**src/rtl/ddc_filter_chain_scheduler_pkg.sv**
```systemverilog
// Shared definitions for the DDC filter-chain scheduler.
//   sched_state_e  : scheduler FSM encoding (RUN=0, DRAIN=1, CFG=2)
//   CHIDX_WIDTH    : width of channel indices and the round-robin pointer
//   DROP_CNT_WIDTH : width of each per-channel drop counter (optional feature)
package ddc_filter_chain_scheduler_pkg;

   localparam int CHIDX_WIDTH    = 4;
   localparam int DROP_CNT_WIDTH = 16;

   typedef enum logic [1:0] {
      ST_RUN   = 2'd0,
      ST_DRAIN = 2'd1,
      ST_CFG   = 2'd2
   } sched_state_e;

endpackage

```
**src/rtl/ddc_filter_chain_scheduler_rr_arbiter.sv**
```systemverilog
// ddc_rr_arbiter: combinational round-robin pick.
// Chooses the first asserted request at or after ptr, wrapping to channel 0.
//   req       in  NUM_CH        request vector
//   ptr       in  CHIDX_WIDTH   0-based starting channel
//   grant     out NUM_CH        one-hot grant
//   grant_idx out CHIDX_WIDTH   0-based index of the granted channel
//   grant_vld out 1             at least one request present
module ddc_rr_arbiter
   import ddc_filter_chain_scheduler_pkg::*;
#(
   parameter int NUM_CH = 2
) (
   input  logic [NUM_CH-1:0]      req,
   input  logic [CHIDX_WIDTH-1:0] ptr,
   output logic [NUM_CH-1:0]      grant,
   output logic [CHIDX_WIDTH-1:0] grant_idx,
   output logic                   grant_vld
);

   logic [CHIDX_WIDTH-1:0] hi_idx;
   logic [CHIDX_WIDTH-1:0] lo_idx;
   logic                   hi_vld;
   logic                   lo_vld;

   // Scan downwards so the last hit is the lowest index: lo_* is the lowest
   // request overall (wrap case), hi_* the lowest request at or after ptr.
   always_comb begin
      hi_idx = '0;
      lo_idx = '0;
      hi_vld = 1'b0;
      lo_vld = 1'b0;
      for (int k = NUM_CH - 1; k >= 0; k--) begin
         if (req[k]) begin
            lo_idx = CHIDX_WIDTH'(k);
            lo_vld = 1'b1;
            if (k >= int'(ptr)) begin
               hi_idx = CHIDX_WIDTH'(k);
               hi_vld = 1'b1;
            end
         end
      end
   end

   assign grant_idx = hi_vld ? hi_idx : lo_idx;
   assign grant_vld = lo_vld;

   always_comb begin
      grant = '0;
      for (int k = 0; k < NUM_CH; k++) begin
         grant[k] = grant_vld && (grant_idx == CHIDX_WIDTH'(k));
      end
   end

endmodule

```
**src/rtl/ddc_filter_chain_scheduler.sv**
```systemverilog
// ddc_filter_chain_scheduler: time-multiplexes NUM_CH sample streams onto the
// shared DDC filter chain with round-robin fairness and a minimum issue gap,
// and quiesces the chain (drain + hold-off) around coefficient reconfiguration.
//
// Ports
//   CLK, nRST        clock, asynchronous active-low reset
//   Ch_Data_In       channel k at [k*DATA_WIDTH +: DATA_WIDTH]
//   Ch_Valid_In      per-channel sample strobe
//   Ch_Overflow      sticky per-channel "sample lost" flag
//   Overflow_Clr     clears Ch_Overflow (a same-cycle drop wins)
//   Cfg_Req          level request for a config window
//   Cfg_Grant        chain is quiet, config may proceed
//   Cfg_Done         pulse, config finished (only honoured in CFG)
//   Data_Out         registered sample to the filter chain
//   Data_Out_Valid   one-cycle issue strobe
//   Data_Out_ChIdx   1-based channel index of Data_Out
//   Busy             any holding register full or not in RUN
//   Ch_Drop_Cnt      (only with DDC_SCHED_DROP_CNT_EN) per-channel 16-bit
//                    saturating drop counters, cleared by Overflow_Clr
//
// Build option: define DDC_SCHED_DROP_CNT_EN to add the drop counters.
//
// state | meaning
// ------+---------------------------------------------------------------
// RUN   | normal issue; holding registers capture incoming samples
// DRAIN | no issue, inputs discarded; wait CHAIN_LAT cycles for chain flush
// CFG   | Cfg_Grant high, inputs discarded; leave only on Cfg_Done
module ddc_filter_chain_scheduler
   import ddc_filter_chain_scheduler_pkg::*;
#(
   parameter int NUM_CH     = 2,
   parameter int DATA_WIDTH = 24,
   parameter int MIN_GAP    = 1,
   parameter int CHAIN_LAT  = 64
) (
   input  logic                         CLK,
   input  logic                         nRST,
   input  logic [NUM_CH*DATA_WIDTH-1:0] Ch_Data_In,
   input  logic [NUM_CH-1:0]            Ch_Valid_In,
   output logic [NUM_CH-1:0]            Ch_Overflow,
   input  logic                         Overflow_Clr,
   input  logic                         Cfg_Req,
   output logic                         Cfg_Grant,
   input  logic                         Cfg_Done,
   output logic [DATA_WIDTH-1:0]        Data_Out,
   output logic                         Data_Out_Valid,
   output logic [CHIDX_WIDTH-1:0]       Data_Out_ChIdx,
`ifdef DDC_SCHED_DROP_CNT_EN
   output logic [NUM_CH*DROP_CNT_WIDTH-1:0] Ch_Drop_Cnt,
`endif
   output logic                         Busy
);

   localparam int GAP_W   = (MIN_GAP > 0)   ? $clog2(MIN_GAP + 1)   : 1;
   localparam int DRAIN_W = (CHAIN_LAT > 0) ? $clog2(CHAIN_LAT + 1) : 1;

   sched_state_e           state_q, state_d;
   logic [DRAIN_W-1:0]     drain_q, drain_d;
   logic                   grant_q, grant_d;
   logic                   cfg_exit;

   logic [NUM_CH-1:0]      hold_full_q, hold_full_d;
   logic [DATA_WIDTH-1:0]  hold_data_q [NUM_CH];
   logic [DATA_WIDTH-1:0]  hold_data_d [NUM_CH];
   logic [NUM_CH-1:0]      ovf_q, ovf_d;
   logic [NUM_CH-1:0]      drop_set;
   logic [CHIDX_WIDTH-1:0] rr_ptr_q, rr_ptr_d;
   logic [GAP_W-1:0]       gap_q, gap_d;
   logic [DATA_WIDTH-1:0]  dout_q, dout_d;
   logic                   dout_vld_q, dout_vld_d;
   logic [CHIDX_WIDTH-1:0] dout_idx_q, dout_idx_d;

   logic                   run_ok;
   logic                   issue;
   logic [NUM_CH-1:0]      arb_grant;
   logic [CHIDX_WIDTH-1:0] arb_idx;
   logic                   arb_vld;

   ddc_rr_arbiter #(
      .NUM_CH (NUM_CH)
   ) u_arb (
      .req       (hold_full_q),
      .ptr       (rr_ptr_q),
      .grant     (arb_grant),
      .grant_idx (arb_idx),
      .grant_vld (arb_vld)
   );

   always_comb begin : fsm_next
      state_d  = state_q;
      drain_d  = drain_q;
      grant_d  = 1'b0;
      cfg_exit = 1'b0;
      case (state_q)
         ST_RUN: begin
            if (Cfg_Req) begin
               state_d = ST_DRAIN;
               drain_d = DRAIN_W'(CHAIN_LAT);
            end
         end
         ST_DRAIN: begin
            if (!Cfg_Req) begin
               state_d = ST_RUN;
            end else if (drain_q == '0) begin
               state_d = ST_CFG;
               grant_d = 1'b1;
            end else begin
               drain_d = drain_q - DRAIN_W'(1);
            end
         end
         ST_CFG: begin
            if (Cfg_Done) begin
               state_d  = ST_RUN;
               cfg_exit = 1'b1;
            end else begin
               grant_d = 1'b1;
            end
         end
         default: state_d = ST_RUN;
      endcase
   end

   // A Cfg_Req seen in RUN blocks issue in that same cycle so nothing new
   // enters the chain once the drain has been requested.
   assign run_ok = (state_q == ST_RUN) && !Cfg_Req;
   assign issue  = run_ok && (gap_q == '0) && arb_vld;

   always_comb begin : datapath
      hold_full_d = hold_full_q;
      drop_set    = '0;
      dout_d      = dout_q;
      dout_vld_d  = 1'b0;
      dout_idx_d  = dout_idx_q;
      rr_ptr_d    = rr_ptr_q;
      gap_d       = gap_q;
      for (int k = 0; k < NUM_CH; k++) begin
         hold_data_d[k] = hold_data_q[k];
      end

      if (gap_q != '0) begin
         gap_d = gap_q - GAP_W'(1);
      end

      if (issue) begin
         dout_vld_d = 1'b1;
         dout_idx_d = arb_idx + CHIDX_WIDTH'(1);
         rr_ptr_d   = (arb_idx == CHIDX_WIDTH'(NUM_CH - 1)) ? '0 : arb_idx + CHIDX_WIDTH'(1);
         gap_d      = GAP_W'(MIN_GAP);
      end

      for (int k = 0; k < NUM_CH; k++) begin
         if (issue && arb_grant[k]) begin
            dout_d         = hold_data_q[k];
            hold_full_d[k] = 1'b0;
         end
         if (!run_ok) begin
            hold_full_d[k] = 1'b0;
         end else if (Ch_Valid_In[k]) begin
            // The slot frees up this cycle if its own channel is issued.
            if (!hold_full_q[k] || (issue && arb_grant[k])) begin
               hold_full_d[k] = 1'b1;
               hold_data_d[k] = Ch_Data_In[k*DATA_WIDTH +: DATA_WIDTH];
            end else begin
               drop_set[k] = 1'b1;
            end
         end
      end

      if (cfg_exit) begin
         rr_ptr_d = '0;
         gap_d    = '0;
      end

      ovf_d = (ovf_q & ~{NUM_CH{Overflow_Clr}}) | drop_set;
   end

   always_ff @(posedge CLK or negedge nRST) begin
      if (!nRST) begin
         state_q     <= ST_RUN;
         drain_q     <= '0;
         grant_q     <= 1'b0;
         hold_full_q <= '0;
         ovf_q       <= '0;
         rr_ptr_q    <= '0;
         gap_q       <= '0;
         dout_q      <= '0;
         dout_vld_q  <= 1'b0;
         dout_idx_q  <= '0;
         for (int k = 0; k < NUM_CH; k++) begin
            hold_data_q[k] <= '0;
         end
      end else begin
         state_q     <= state_d;
         drain_q     <= drain_d;
         grant_q     <= grant_d;
         hold_full_q <= hold_full_d;
         ovf_q       <= ovf_d;
         rr_ptr_q    <= rr_ptr_d;
         gap_q       <= gap_d;
         dout_q      <= dout_d;
         dout_vld_q  <= dout_vld_d;
         dout_idx_q  <= dout_idx_d;
         for (int k = 0; k < NUM_CH; k++) begin
            hold_data_q[k] <= hold_data_d[k];
         end
      end
   end

`ifdef DDC_SCHED_DROP_CNT_EN
   logic [DROP_CNT_WIDTH-1:0] drop_cnt_q [NUM_CH];
   logic [DROP_CNT_WIDTH-1:0] drop_cnt_d [NUM_CH];

   // A drop in the same cycle as a clear keeps counting, matching the flag.
   always_comb begin
      for (int k = 0; k < NUM_CH; k++) begin
         drop_cnt_d[k] = drop_cnt_q[k];
         if (drop_set[k]) begin
            if (drop_cnt_q[k] != '1) begin
               drop_cnt_d[k] = drop_cnt_q[k] + DROP_CNT_WIDTH'(1);
            end
         end else if (Overflow_Clr) begin
            drop_cnt_d[k] = '0;
         end
      end
   end

   always_ff @(posedge CLK or negedge nRST) begin
      if (!nRST) begin
         for (int k = 0; k < NUM_CH; k++) begin
            drop_cnt_q[k] <= '0;
         end
      end else begin
         for (int k = 0; k < NUM_CH; k++) begin
            drop_cnt_q[k] <= drop_cnt_d[k];
         end
      end
   end

   always_comb begin
      Ch_Drop_Cnt = '0;
      for (int k = 0; k < NUM_CH; k++) begin
         Ch_Drop_Cnt[k*DROP_CNT_WIDTH +: DROP_CNT_WIDTH] = drop_cnt_q[k];
      end
   end
`endif

   assign Ch_Overflow    = ovf_q;
   assign Cfg_Grant      = grant_q;
   assign Data_Out       = dout_q;
   assign Data_Out_Valid = dout_vld_q;
   assign Data_Out_ChIdx = dout_idx_q;
   assign Busy           = (|hold_full_q) || (state_q != ST_RUN);

endmodule

```
**config.mk**
```make
export PLATFORM = ihp-sg13g2
export DESIGN_NAME = ddc_filter_chain_scheduler
export DESIGN_NICKNAME = d
export VERILOG_FILES = /design/src/rtl/ddc_filter_chain_scheduler_pkg.sv /design/src/rtl/ddc_filter_chain_scheduler_rr_arbiter.sv /design/src/rtl/ddc_filter_chain_scheduler.sv
export SDC_FILE = /design/constraint.sdc
export NUM_CORES = 1
export LEC_CHECK = 0
export BUFFER_PORTS_ARGS = -buffer_cell sg13g2_buf_2
export CORE_ASPECT_RATIO = 0.6
export CORE_UTILIZATION = 57
export CTS_BUF_LIST = sg13g2_buf_8
export CTS_CLUSTER_DIAMETER = 30
export DETAILED_ROUTE_END_ITERATION = 10
export GPL_ROUTABILITY_DRIVEN = 0
export PLACE_DENSITY_LB_ADDON = 0.05
export SYNTH_ARGS = -nofsm -noshare
export SYNTH_HDL_FRONTEND = slang
export SYNTH_HIERARCHICAL = 1
export SYNTH_SLANG_ARGS = --single-unit
export TNS_END_PERCENT = 100
```
**constraint.sdc**
```tcl
create_clock -name CLK -period 2.5 [get_ports CLK]
set_input_delay 0 -clock CLK [delete_from_list [all_inputs] [get_ports CLK]]
set_output_delay 0 -clock CLK [all_outputs]
set_load 0.005 [all_outputs]
```
==> results of run 1 <==
## synthesized netlist by cell type, types with 4 or more instances
master	instances	area share (%)
nor3_1	7	0.80
dfrbpq_1	95	59
nand3_1	6	0.69
buf_8	5	1.5
nand2_1	9	0.82
a21oi_1	11	1.3
nand2b_1	6	0.69
and2_1	4	0.46
nor2_1	8	0.73
a22oi_1	51	7.0
buf_4	4	0.73
o21ai_1	38	4.4
buf_1	14	1.3
inv_1	14	0.96
and3_1	24	3.8
buf_2	7	0.80
mux2_1	48	11
## flip-flops by register name, indices dropped and copies added, names as in the netlist
name,flops
Data_Out,24
drain_q,7
Ch_Overflow,2
hold_data_q,48
Data_Out_ChIdx,4
Data_Out_Valid,1
Cfg_Grant,1
hold_full_q,2
state_q,2
rr_ptr_q,4
## logic make-up after synthesis
family,count (synthesis)
AO/OA/AOI/OAI,104
XOR/XNOR,2
buffers and inverters,46
flip-flops,95
multiplexers,48
other,1
AND/OR/NAND/NOR,84
## where the power goes
part / switching, mW / internal [mW]
sequential: 0.166 / 2.51
clock: 0.361 / 0.496
combinational: 0.273 / 0.340
total: 0.799 / 3.35
## critical path: stages (launching register included)
cell      delay, ns
dfrbpq_1       0.21
inv_4          0.03
or4_1          0.19
a21oi_2        0.18
nand2b_1       0.09
o21ai_1        0.09
nand3_1        0.40
buf_1          0.27
mux2_1         0.18
## routing by layer
layer	track usage, %	share of wire (%)	vias up
Metal5	0	0.25	-
Metal2	23.4	50	1705
Metal3	15.7	47	84
Metal4	0.254	2.2	6
Metal1	-	-	1826
## stage by stage
step	hold WS (ns)	utilization (%)	setup slack, ns
2_1_floorplan	0.0809	-	1.24
3_3_place_gp	0.166	66.3	0.781
3_5_place_dp	0.166	66.3	0.748
4_1_cts	0.00429	75.9	0.730
5_1_grt	0.0171	75.9	0.611
6_report	0.0158	75.9	0.736
## cell type report
| class | count | share of cell area (%) |
|---|---|---|
| Sequential cell | 95 | 46.5 |
| Multi-Input combinational cell | 238 | 28.2 |
| Timing Repair Buffer | 189 | 20.1 |
| Clock buffer | 17 | 4.00 |
| Inverter | 16 | 0.942 |
| Tie cell | 3 | 0.217 |
| Clock inverter | 1 | 0.0544 |
## cells in the final DEF, fill, tap and decap left out
| cell type | Yosys | layout |
|---|---|---|
| nor2b_2 | 1 | 1 |
| and2_1 | 4 | 4 |
| a21o_1 | 2 | 2 |
| dfrbpq_1 | 95 | 95 |
| nand2b_1 | 6 | 6 |
| or2_1 | 1 | 1 |
| xnor2_1 | 2 | 2 |
| nand3b_1 | 2 | 2 |
| a21oi_1 | 11 | 11 |
| nand2_2 | 2 | 2 |
| nor2_2 | 1 | 1 |
| nand2_1 | 9 | 9 |
| a21oi_2 | 2 | 2 |
| inv_4 | 1 | 1 |
| o21ai_1 | 38 | 38 |
| or3_1 | 1 | 1 |
| buf_8 | 5 | 17 |
| a22oi_1 | 51 | 51 |
| or4_1 | 2 | 2 |
| and3_1 | 24 | 24 |
| nor2_1 | 8 | 8 |
| nor3_1 | 7 | 7 |
| nor2b_1 | 3 | 3 |
| nor4_1 | 3 | 3 |
| buf_2 | 7 | 87 |
| nand3_1 | 6 | 6 |
| nor3_2 | 2 | 2 |
| tielo | 1 | 3 |
| inv_2 | 1 | 1 |
| buf_1 | 14 | 49 |
| dlygate4sd3_1 | 0 | 53 |
| mux2_1 | 48 | 48 |
| nand4_1 | 2 | 2 |
| inv_1 | 14 | 15 |
## worst max path at each step
stage,startpoint,to,slack [ns],depth (start not counted)
2_1_floorplan,rr_ptr_q[0],hold_data_q[10],1.24,10
3_3_place_gp,rr_ptr_q[0],hold_data_q[20],0.78,8
3_5_place_dp,rr_ptr_q[0],hold_data_q[21],0.75,8
4_1_cts,rr_ptr_q[0],hold_data_q[21],0.73,8
5_1_grt,rr_ptr_q[0],hold_data_q[23],0.61,8
6_report,rr_ptr_q[0],hold_data_q[21],0.74,8
## timing repair
item	CTS	global route
hold endpoints to repair	54	0
hold buffers	53	0
resized for setup	0	0
endpoints found under the setup margin	0	0
==> summary.md, run 1 <==
| Metric | Value |
|---|---|
| LEAKAGE | `281 nW` |
| Final Hold Fails | `0` |
| Crit path time final | `1.76 ns` |
| Drt pass-1 iters | `4` |
| Post-DP HPWL | `12.1 mm` |
| CTS Buf Count | `17` |
| Hold depth | `3` |
| Netlist cell types | `34` |
| N_diodes | `0` |
| Wl on Metal2 | `8.27 mm` |
| FMAX | `0.567 GHz` |
| Metal3 WL | `7.74 mm` |
| WL/cell | `29.4 um` |
| WP data arrival | `1.88 ns` |
| Initial antenna violation count | `0` |
| DP Area | `8740 um2` |
| Pwr Total | `4.15 mW` |
| Setup CP Type | `register to register` |
| Simple-gate share of the synthesized area | `11.0%` |
| Setup Buffers After CTS | `0` |
| DRC viols | `0` |
| Syn Inst Count | `380` |
| Setup TNS Final | `0 ns` |
| Setup crit end kind | `register` |
| Post-route ant nets | `0` |
| Max Cap Violations | `0` |
| Worst VDD drop | `0.00389 V` |
| Status | `finished with violations` |
| Slew Viols, Final | `0` |
| Post-Syn Area | `7920 um2` |
| Cell Count, Final, Fillers Out | `559` |
| Global route overflow | `0` |
| Reg2reg end | `hold_data_q[21]` |
| Die Area | `23600 um2` |
| Initial Utilization | `60.1%` |
| Yosys reg bits | `95` |
| Max-fanout violation count | `1` |
| Clock Latency Late Sink | `0.23 ns` |
| RSZ-0062 raised after global routing | `false` |
| Vias in the first global route | `3883` |
| Htree depth | `4` |
| First-pass GRT wire length | `26.0 mm` |
| Xor/xnor share of the synthesized area | `0.366%` |
| TritonCTS clock tree | `done` |
| Launch point of the worst reg-to-reg path | `rr_ptr_q[0]` |
| Metal4 WL | `357 um` |
| Setup Skew | `0.00266 ns` |
| Share of cells above drive strength 1 | `20.4%` |
| Main synth FF type | `dfrbpq_1` |
| Startpoint Class | `register` |
| FF-to-FF path depth | `8` |
| Max-slew headroom | `81.8%` |
| Largest net degree at the start of global routing | `17` |
| Total global-route track usage | `9.58%` |
| Multi-input gate area | `2830 um2` |
| DRT iter0 DRCs | `179` |
| # rows | `23` |
| CP max FO | `8` |
| Placed Instances | `488` |
| YS warnings | `4` |
| Sequential cell area | `4650 um2` |
| CTS Sinks | `95` |
| P per Cell Area | `414 nW/um2` |
| Multiplexer share of the synthesized area | `11.0%` |
| Final setup vio count | `0` |
| I/O Buffers | `87` |
| Worst min path class | `input pin to register` |
| Final WL | `16.4 mm` |
| Largest family of logic cells by synthesized area | `compound AO/OA/AOI/OAI gates` |
| Failing checks | `fanout limit` |
| Core box area | `13200 um2` |
| Via total after detailed routing | `3621` |
| Register clock-pin slew on the reported worst setup and hold paths | `0.03 ns` |
| Hold_sp | `Cfg_Req` |
| Nets | `615` |
| Worst-margin pin slew | `0.456 ns` |
| Hold path endpoint | `drain_q[6]` |
| Layout area overhead | `26.4%` |
| Fillers | `533` |
| Fin crit share | `70.6%` |
| Required time worst endpoint | `2.61 ns` |
| Die Wd | `187 um` |
| Syn_area_per_cell | `20.9 um2` |
| Register area share after synthesis | `58.8%` |
| TAP cells | `0` |
| IO Count | `88` |
| Via density | `6.48` |
| Reg2reg setup slack | `0.74 ns` |
| Die Span Y | `126 um` |
| Max clock buf depth | `2` |
| Final instance area | `10000 um2` |
| Root Driver | `buf_8` |
| Fraction of the mapped netlist area in compound gates | `13.3%` |
Note: power is estimated with default switching activity, not from simulation.
==> run 2: changes to the inputs <==
Settings changed: CORE_UTILIZATION 57 to 51.
Clock period 2.5 ns to 1.45 ns, I/O delays scaled along.
==> summary.md, run 2 (synthesis gave the netlist of run 1 again) <==
| Metric | Value |
|---|---|
| Worst-margin pin slew | `0.235 ns (-0.220 ns)` |
| Vias in the first global route | `3909 (+0.67%)` |
| Via density | `6.28 (-3.1%)` |
| Setup crit end kind | `register` |
| FF-to-FF path depth | `8 (unchanged)` |
| Crit path time final | `1.35 ns (-0.412 ns)` |
| Required time worst endpoint | `1.54 ns (-1.07 ns)` |
| RSZ-0062 raised after global routing | `true` |
| Launch point of the worst reg-to-reg path | `hold_full_q[1]` |
| Root Driver | `buf_8` |
| Largest register FFs | `48 (unchanged)` |
| Die Area | `25800 um2 (+9.0%)` |
| Total global-route track usage | `8.40% (-1.2 points)` |
| Htree depth | `4 (unchanged)` |
| Post-route setup slack | `0.0982 ns (-0.638 ns)` |
| LEAKAGE | `385 nW (+37%)` |
| Reg2reg setup slack | `0.1 ns (-0.64 ns)` |
| Post-route ant nets | `0 (unchanged)` |
| Status | `finished with violations` |
| Reg2reg end | `Data_Out[4]` |
| Nets | `634 (+3.1%)` |
| CP cell instances | `inv_1 -> nand2_1 -> nor2b_2 -> buf_1 -> buf_1 -> and3_1 -> a22oi_1 -> o21ai_1` |
| TAP cells | `0 (unchanged)` |
| Worst min path class | `input pin to asynchronous set/reset pin` |
| Register clock-pin slew on the reported worst setup and hold paths | `0.03 ns (about the same)` |
| Max-slew headroom | `90.6% (+8.8 points)` |
| Share of cells above drive strength 1 | `23.0% (+2.6 points)` |
| Max-fanout violation count | `1 (unchanged)` |
| Pwr Total | `7.16 mW (+73%)` |
| Drt pass-1 iters | `4 (unchanged)` |
| Crit path capture | `Data_Out[4]` |
| DP Area | `8910 um2 (+2.0%)` |
| Most frequent cells in the layout | `95 x buf_2, 94 x dfrbpq_1, 53 x dlygate4sd3_1` |
| Initial antenna violation count | `0 (unchanged)` |
| FMAX | `0.740 GHz (+30%)` |
| P per Cell Area | `698 nW/um2 (+69%)` |
| DRT iter0 DRCs | `155 (-13%)` |
| Setup TNS Final | `0 ns (unchanged)` |
| WP data arrival | `1.44 ns (-0.44 ns)` |
| Initial Utilization | `52.3% (-7.8 points)` |
| Startpoint Class | `register` |
| Setup CP Type | `register to register` |
| # rows | `25 (+8.7%)` |
| Via total after detailed routing | `3629 (+0.22%)` |
| Layout area overhead | `29.4%` |
| Most frequent cell on the critical path | `buf_1` |
| Slew Viols, Final | `0 (unchanged)` |
| N_diodes | `0 (unchanged)` |
| Max Cap Violations | `0 (unchanged)` |
| Post-Place Setup Slack | `0.0649 ns (-0.684 ns)` |
| DRC viols | `0 (unchanged)` |
| Core box area | `15200 um2 (+15%)` |
| Max clock buf depth | `2 (unchanged)` |
| CTS Sinks | `95 (unchanged)` |
| Failing checks | `fanout limit` |
| Final Hold Fails | `0 (unchanged)` |
| Die Span Y | `132 um (+4.1%)` |
| Global route overflow | `0 (unchanged)` |
| IO Count | `88 (unchanged)` |
| CP max FO | `8 (unchanged)` |
| Final setup vio count | `0 (unchanged)` |
| WL/cell | `27.7 um (-5.5%)` |
| CTS Buf Count | `17 (unchanged)` |
| Setup Skew | `0.00589 ns (+0.00323 ns)` |
| Peak per-stage delay on the critical path | `0.24 ns (-0.16 ns)` |
| First-pass GRT wire length | `24.9 mm (-4.3%)` |
| CP startpoint | `hold_full_q[1]` |
| Worst VDD drop | `0.00921 V (+140%)` |
| Final WL | `16.0 mm (-2.3%)` |
| Post-DP HPWL | `12.0 mm (-1.3%)` |
| Slowest cell on crit path | `dfrbpq_1` |
| Die Wd | `196 um (+4.6%)` |
| I/O Buffers | `87 (unchanged)` |
| Final instance area | `10300 um2 (+2.4%)` |
| Largest net degree at the start of global routing | `17 (unchanged)` |
| Reg with most FFs | `hold_data_q` |
| Final core utilization | `67.7% (-8.2 points)` |
| TritonCTS clock tree | `done` |
| Commonest non-fill, non-tap cell in the layout | `buf_2` |
| Fin crit share | `93.2% (+23 points)` |
| Clock Latency Late Sink | `0.23 ns (about the same)` |
## run 2: changes by cell type in the layout (fill, tap and decap cells not counted), moves of 2 or more
cell	previous run	this run
buf_2	87	95
buf_4	0	7
buf_1	49	51
buf_8	17	19
## run 2: power by group
group / total [mW] / switching, mW / internal [mW]
combinational: 1.08 / 0.462 / 0.615
clock: 1.48 / 0.621 / 0.855
sequential: 4.61 / 0.273 / 4.34
total: 7.16 / 1.36 / 5.81
## run 2: worst min-delay path by stage
stage / start / to / slack, ns / depth (start not counted)
6_report: nRST / Data_Out_ChIdx[3] / 0.01 / 1
5_1_grt: nRST / Data_Out_ChIdx[3] / 0.01 / 1
4_1_cts: nRST / Data_Out_ChIdx[2] / 0.008 / 1
3_5_place_dp: Overflow_Clr / Ch_Overflow[0] / 0.17 / 2
3_3_place_gp: Overflow_Clr / Ch_Overflow[1] / 0.16 / 2
2_1_floorplan: Overflow_Clr / Ch_Overflow[0] / 0.08 / 1
## run 2: critical path: cells and delay by family, from the launching register on
family / cells / cell delay [ns]
flops: 1 / 0.24
compound gates: 2 / 0.17
simple gates: 3 / 0.38
buf+inv: 3 / 0.42
## run 2: area by class of cell
| class | instances | area, um2 |
|---|---|---|
| Tie cell | 3 | 21.8 |
| Clock inverter | 1 | 5.44 |
| Clock buffer | 17 | 401 |
| Inverter | 16 | 94.3 |
| Sequential cell | 95 | 4660 |
| Fill cell | 710 | 4890 |
| Multi-Input combinational cell | 238 | 2830 |
| Timing Repair Buffer | 208 | 2250 |
## run 2: metrics by stage
stage	hold slack, ns	instances
global placement	0.161	501
floorplan	0.0809	382
finish	0.0146	578
global route	0.0138	578
detailed placement	0.167	501
CTS	0.00840	572
## run 2: repair_timing
item                                    in CTS  in global routing
setup buffers                                0                  6
hold buffers                                53                  0
endpoints found under the setup margin       0                 28
gates resized for setup                      0                  6
hold endpoints to repair                    54                  0
## run 2: routing by layer
layer	vias up	routed length [um]	track usage (%)
Metal1	1853	-	-
Metal5	-	7	0
Metal4	2	289	0.0175
Metal2	1703	7790	18.7
Metal3	71	7950	15.2
==> run 3: changes to the inputs <==
--- a/config.mk
+++ b/config.mk
@@ -15,2 +15,3 @@
 export PLACE_DENSITY_LB_ADDON = 0.05
+export REMOVE_ABC_BUFFERS = 1
 export SYNTH_ARGS = -nofsm -noshare
==> constraint.sdc (replaced) <==
create_clock -name CLK -period 1.2 [get_ports CLK]
set_input_delay 0 -clock CLK [delete_from_list [all_inputs] [get_ports CLK]]
set_output_delay 0 -clock CLK [all_outputs]
set_load 0.02 [all_outputs]
==> summary.md, run 3 (synthesis gave the netlist of run 1 again) <==
| Metric | Value |
|---|---|
| Combinational power share | `17.2% (+2.2 points)` |
| Worst-margin pin slew | `0.239 ns (+0.00368 ns)` |
| TritonCTS clock tree | `done` |
| Sw frac | `19.8% (+0.87 points)` |
| DRT iter0 DRCs | `205 (+32%)` |
| Slew Viols, Final | `0 (unchanged)` |
| RSZ-0062 raised after global routing | `true` |
| Htree depth | `4 (unchanged)` |
| Total global-route track usage | `8.94% (+0.54 points)` |
| # rows | `25 (unchanged)` |
| Root Driver | `buf_8` |
| Switching power | `1.76 mW (+30%)` |
| Pint | `7.13 mW (+23%)` |
| Most frequent cells in the layout | `97 x buf_2, 92 x dfrbpq_1, 54 x buf_1` |
| Share of cells above drive strength 1 | `26.0% (+3.0 points)` |
| Global route overflow | `0 (unchanged)` |
| WL/cell | `28.9 um (+4.0%)` |
| Post-route ant nets | `0 (unchanged)` |
| Setup CP Type | `register to register` |
| Nets | `653 (+3.0%)` |
| Failing checks | `fanout limit, setup timing` |
| Die Span Y | `132 um (unchanged)` |
| Via density | `6.11 (-2.7%)` |
| Peak per-stage delay on the critical path | `0.20 ns (-0.04 ns)` |
| LEAKAGE | `373 nW (-3.1%)` |
| DRC viols | `0 (unchanged)` |
| Initial Utilization | `52.3% (unchanged)` |
| Max Cap Violations | `0 (unchanged)` |
| Core box area | `15200 um2 (unchanged)` |
| Initial antenna violation count | `0 (unchanged)` |
| Largest register FFs | `48 (unchanged)` |
| CTS Buf Count | `17 (unchanged)` |
| Setup crit end kind | `register` |
| Crit path time final | `1.34 ns (-0.0157 ns)` |
| Via total after detailed routing | `3646 (+0.47%)` |
| Setup TNS Final | `-4.20 ns (-4.20 ns)` |
| Worst min path class | `input pin to register` |
| Drt pass-1 iters | `4 (unchanged)` |
| Seq pwr share | `62.6% (-1.7 points)` |
| Status | `finished with violations` |
| Startpoint Class | `register` |
| CTS Sinks | `95 (unchanged)` |
| Setup Skew | `0.00257 ns (-0.00332 ns)` |
| Post-route setup slack | `-0.136 ns (-0.234 ns)` |
| Max-fanout violation count | `1 (unchanged)` |
| First-pass GRT wire length | `26.4 mm (+6.1%)` |
| I/O Buffers | `87 (unchanged)` |
| Post-DP HPWL | `12.5 mm (+4.8%)` |
| Clock Latency Late Sink | `0.23 ns (about the same)` |
| Die Wd | `196 um (unchanged)` |
| CP max FO | `4 (-4)` |
| Layout area overhead | `36.7%` |
| Required time worst endpoint | `1.30 ns (-0.24 ns)` |
| P per Cell Area | `821 nW/um2 (+18%)` |
| Commonest non-fill, non-tap cell in the layout | `buf_2` |
| WP data arrival | `1.43 ns (about the same)` |
| TAP cells | `0 (unchanged)` |
| Largest net degree at the start of global routing | `17 (unchanged)` |
| Fin crit share | `111% (+18 points)` |
| Slowest cell on crit path | `dfrbpq_2` |
| Clock power frac | `20.1% (-0.5 points)` |
| Register clock-pin slew on the reported worst setup and hold paths | `0.03 ns (about the same)` |
| Max-slew headroom | `90.5% (-0.15 points)` |
| Final Hold Fails | `0 (unchanged)` |
| Vias in the first global route | `3990 (+2.1%)` |
| Max clock buf depth | `2 (unchanged)` |
| Final setup vio count | `49 (+49)` |
| Reg with most FFs | `hold_data_q` |
| Final WL | `17.2 mm (+7.4%)` |
| Pwr Total | `8.89 mW (+24%)` |
| Worst VDD drop | `0.00919 V (-0.16%)` |
| CP cell instances | `inv_4 -> or4_1 -> a21oi_2 -> buf_1 -> nand3b_1 -> nor2_2 -> buf_8 -> buf_16 -> a22oi_1 -> o21ai_1` |
| Final hold slack | `0.0943 ns (+0.0797 ns)` |
| N_diodes | `0 (unchanged)` |
| IO Count | `88 (unchanged)` |
| Die Area | `25800 um2 (unchanged)` |
| FMAX | `0.748 GHz (+1.2%)` |
-- run 3: cell count changes in the layout (fill, tap and decap cells not counted), moves of 2 or more --
cell,before,now
buf_1,51,54
buf_16,0,8
dfrbpq_1,94,92
buf_2,95,97
buf_8,19,26
dfrbpq_2,1,3
-- run 3: cell type report --
cell class | instances | area, um2
sequential | 95 | 4660
fill | 648 | 4320
timing repair buffer | 227 | 2800
clock buffer | 17 | 401
tie | 3 | 21.8
clock inverter | 1 | 5.44
multi-input combinational | 238 | 2850
inverter | 16 | 96.2
-- run 3: metal layers --
metal	global-route usage (%)	up-vias	wire length, um
Metal4	0	0	124
Metal5	0	-	0
Metal1	-	1894	-
Metal3	15.7	40	8450
Metal2	20.6	1712	8650
-- run 3: worst max-delay path, delay by kind of cell (launching register included) --
family	cells	cell delay, ns
flip-flops	1	0.20
AO/OA/AOI/OAI	3	0.21
buffers and inverters	4	0.31
AND/OR/NAND/NOR	3	0.48
-- run 3: repair_timing --
action / CTS / global route
hold buffers: 52 / 0
endpoints found under the setup margin: 73 / 80
gates resized for setup: 14 / 14
setup buffers: 8 / 4
hold endpoints to repair: 54 / 0
pin swaps: 21 / 12
-- run 3: metrics by stage --
step / cells / cell area (um2) / util, % / setup slack [ns]
after CTS: 593 / 10600 / 70.2 / -0.0725
after global placement: 514 / 9140 / 60.3 / -0.135
after detailed placement: 515 / 9150 / 60.4 / -0.293
after floorplan: 352 / 7600 / - / -1.01
after global routing: 597 / 10800 / 71.5 / -0.227
final: 597 / 10800 / 71.5 / -0.136
-- run 3: path summary, 6_finish.rpt --
| path | cells past startpoint | slack, ns | endpoint | start |
|---|---|---|---|---|
| worst max-delay path | 10 | -0.14 | Data_Out[17] | rr_ptr_q[0] |
| worst min-delay path | 3 | 0.09 | hold_full_q[1] | Cfg_Req |
| worst max register to register | 10 | -0.14 | Data_Out[17] | rr_ptr_q[0] |
| worst min register to register | 2 | 0.29 | Data_Out_ChIdx[2] | Data_Out_ChIdx[2] |
| max in group asynchronous | 3 | 0.73 | hold_data_q[24] | nRST |
| min in group asynchronous | 2 | 0.14 | Data_Out_ChIdx[3] | nRST |
-- run 3: power groups by stage --
stage               clock network [mW]  registers [mW]  logic (mW)
finish                            1.79            5.57        1.53
global route                      1.93            5.64        1.68
floorplan                            0            5.55       0.752
global placement                     0            5.59        1.29
CTS                               1.82            5.57        1.49
detailed placement                   0            5.59        1.32
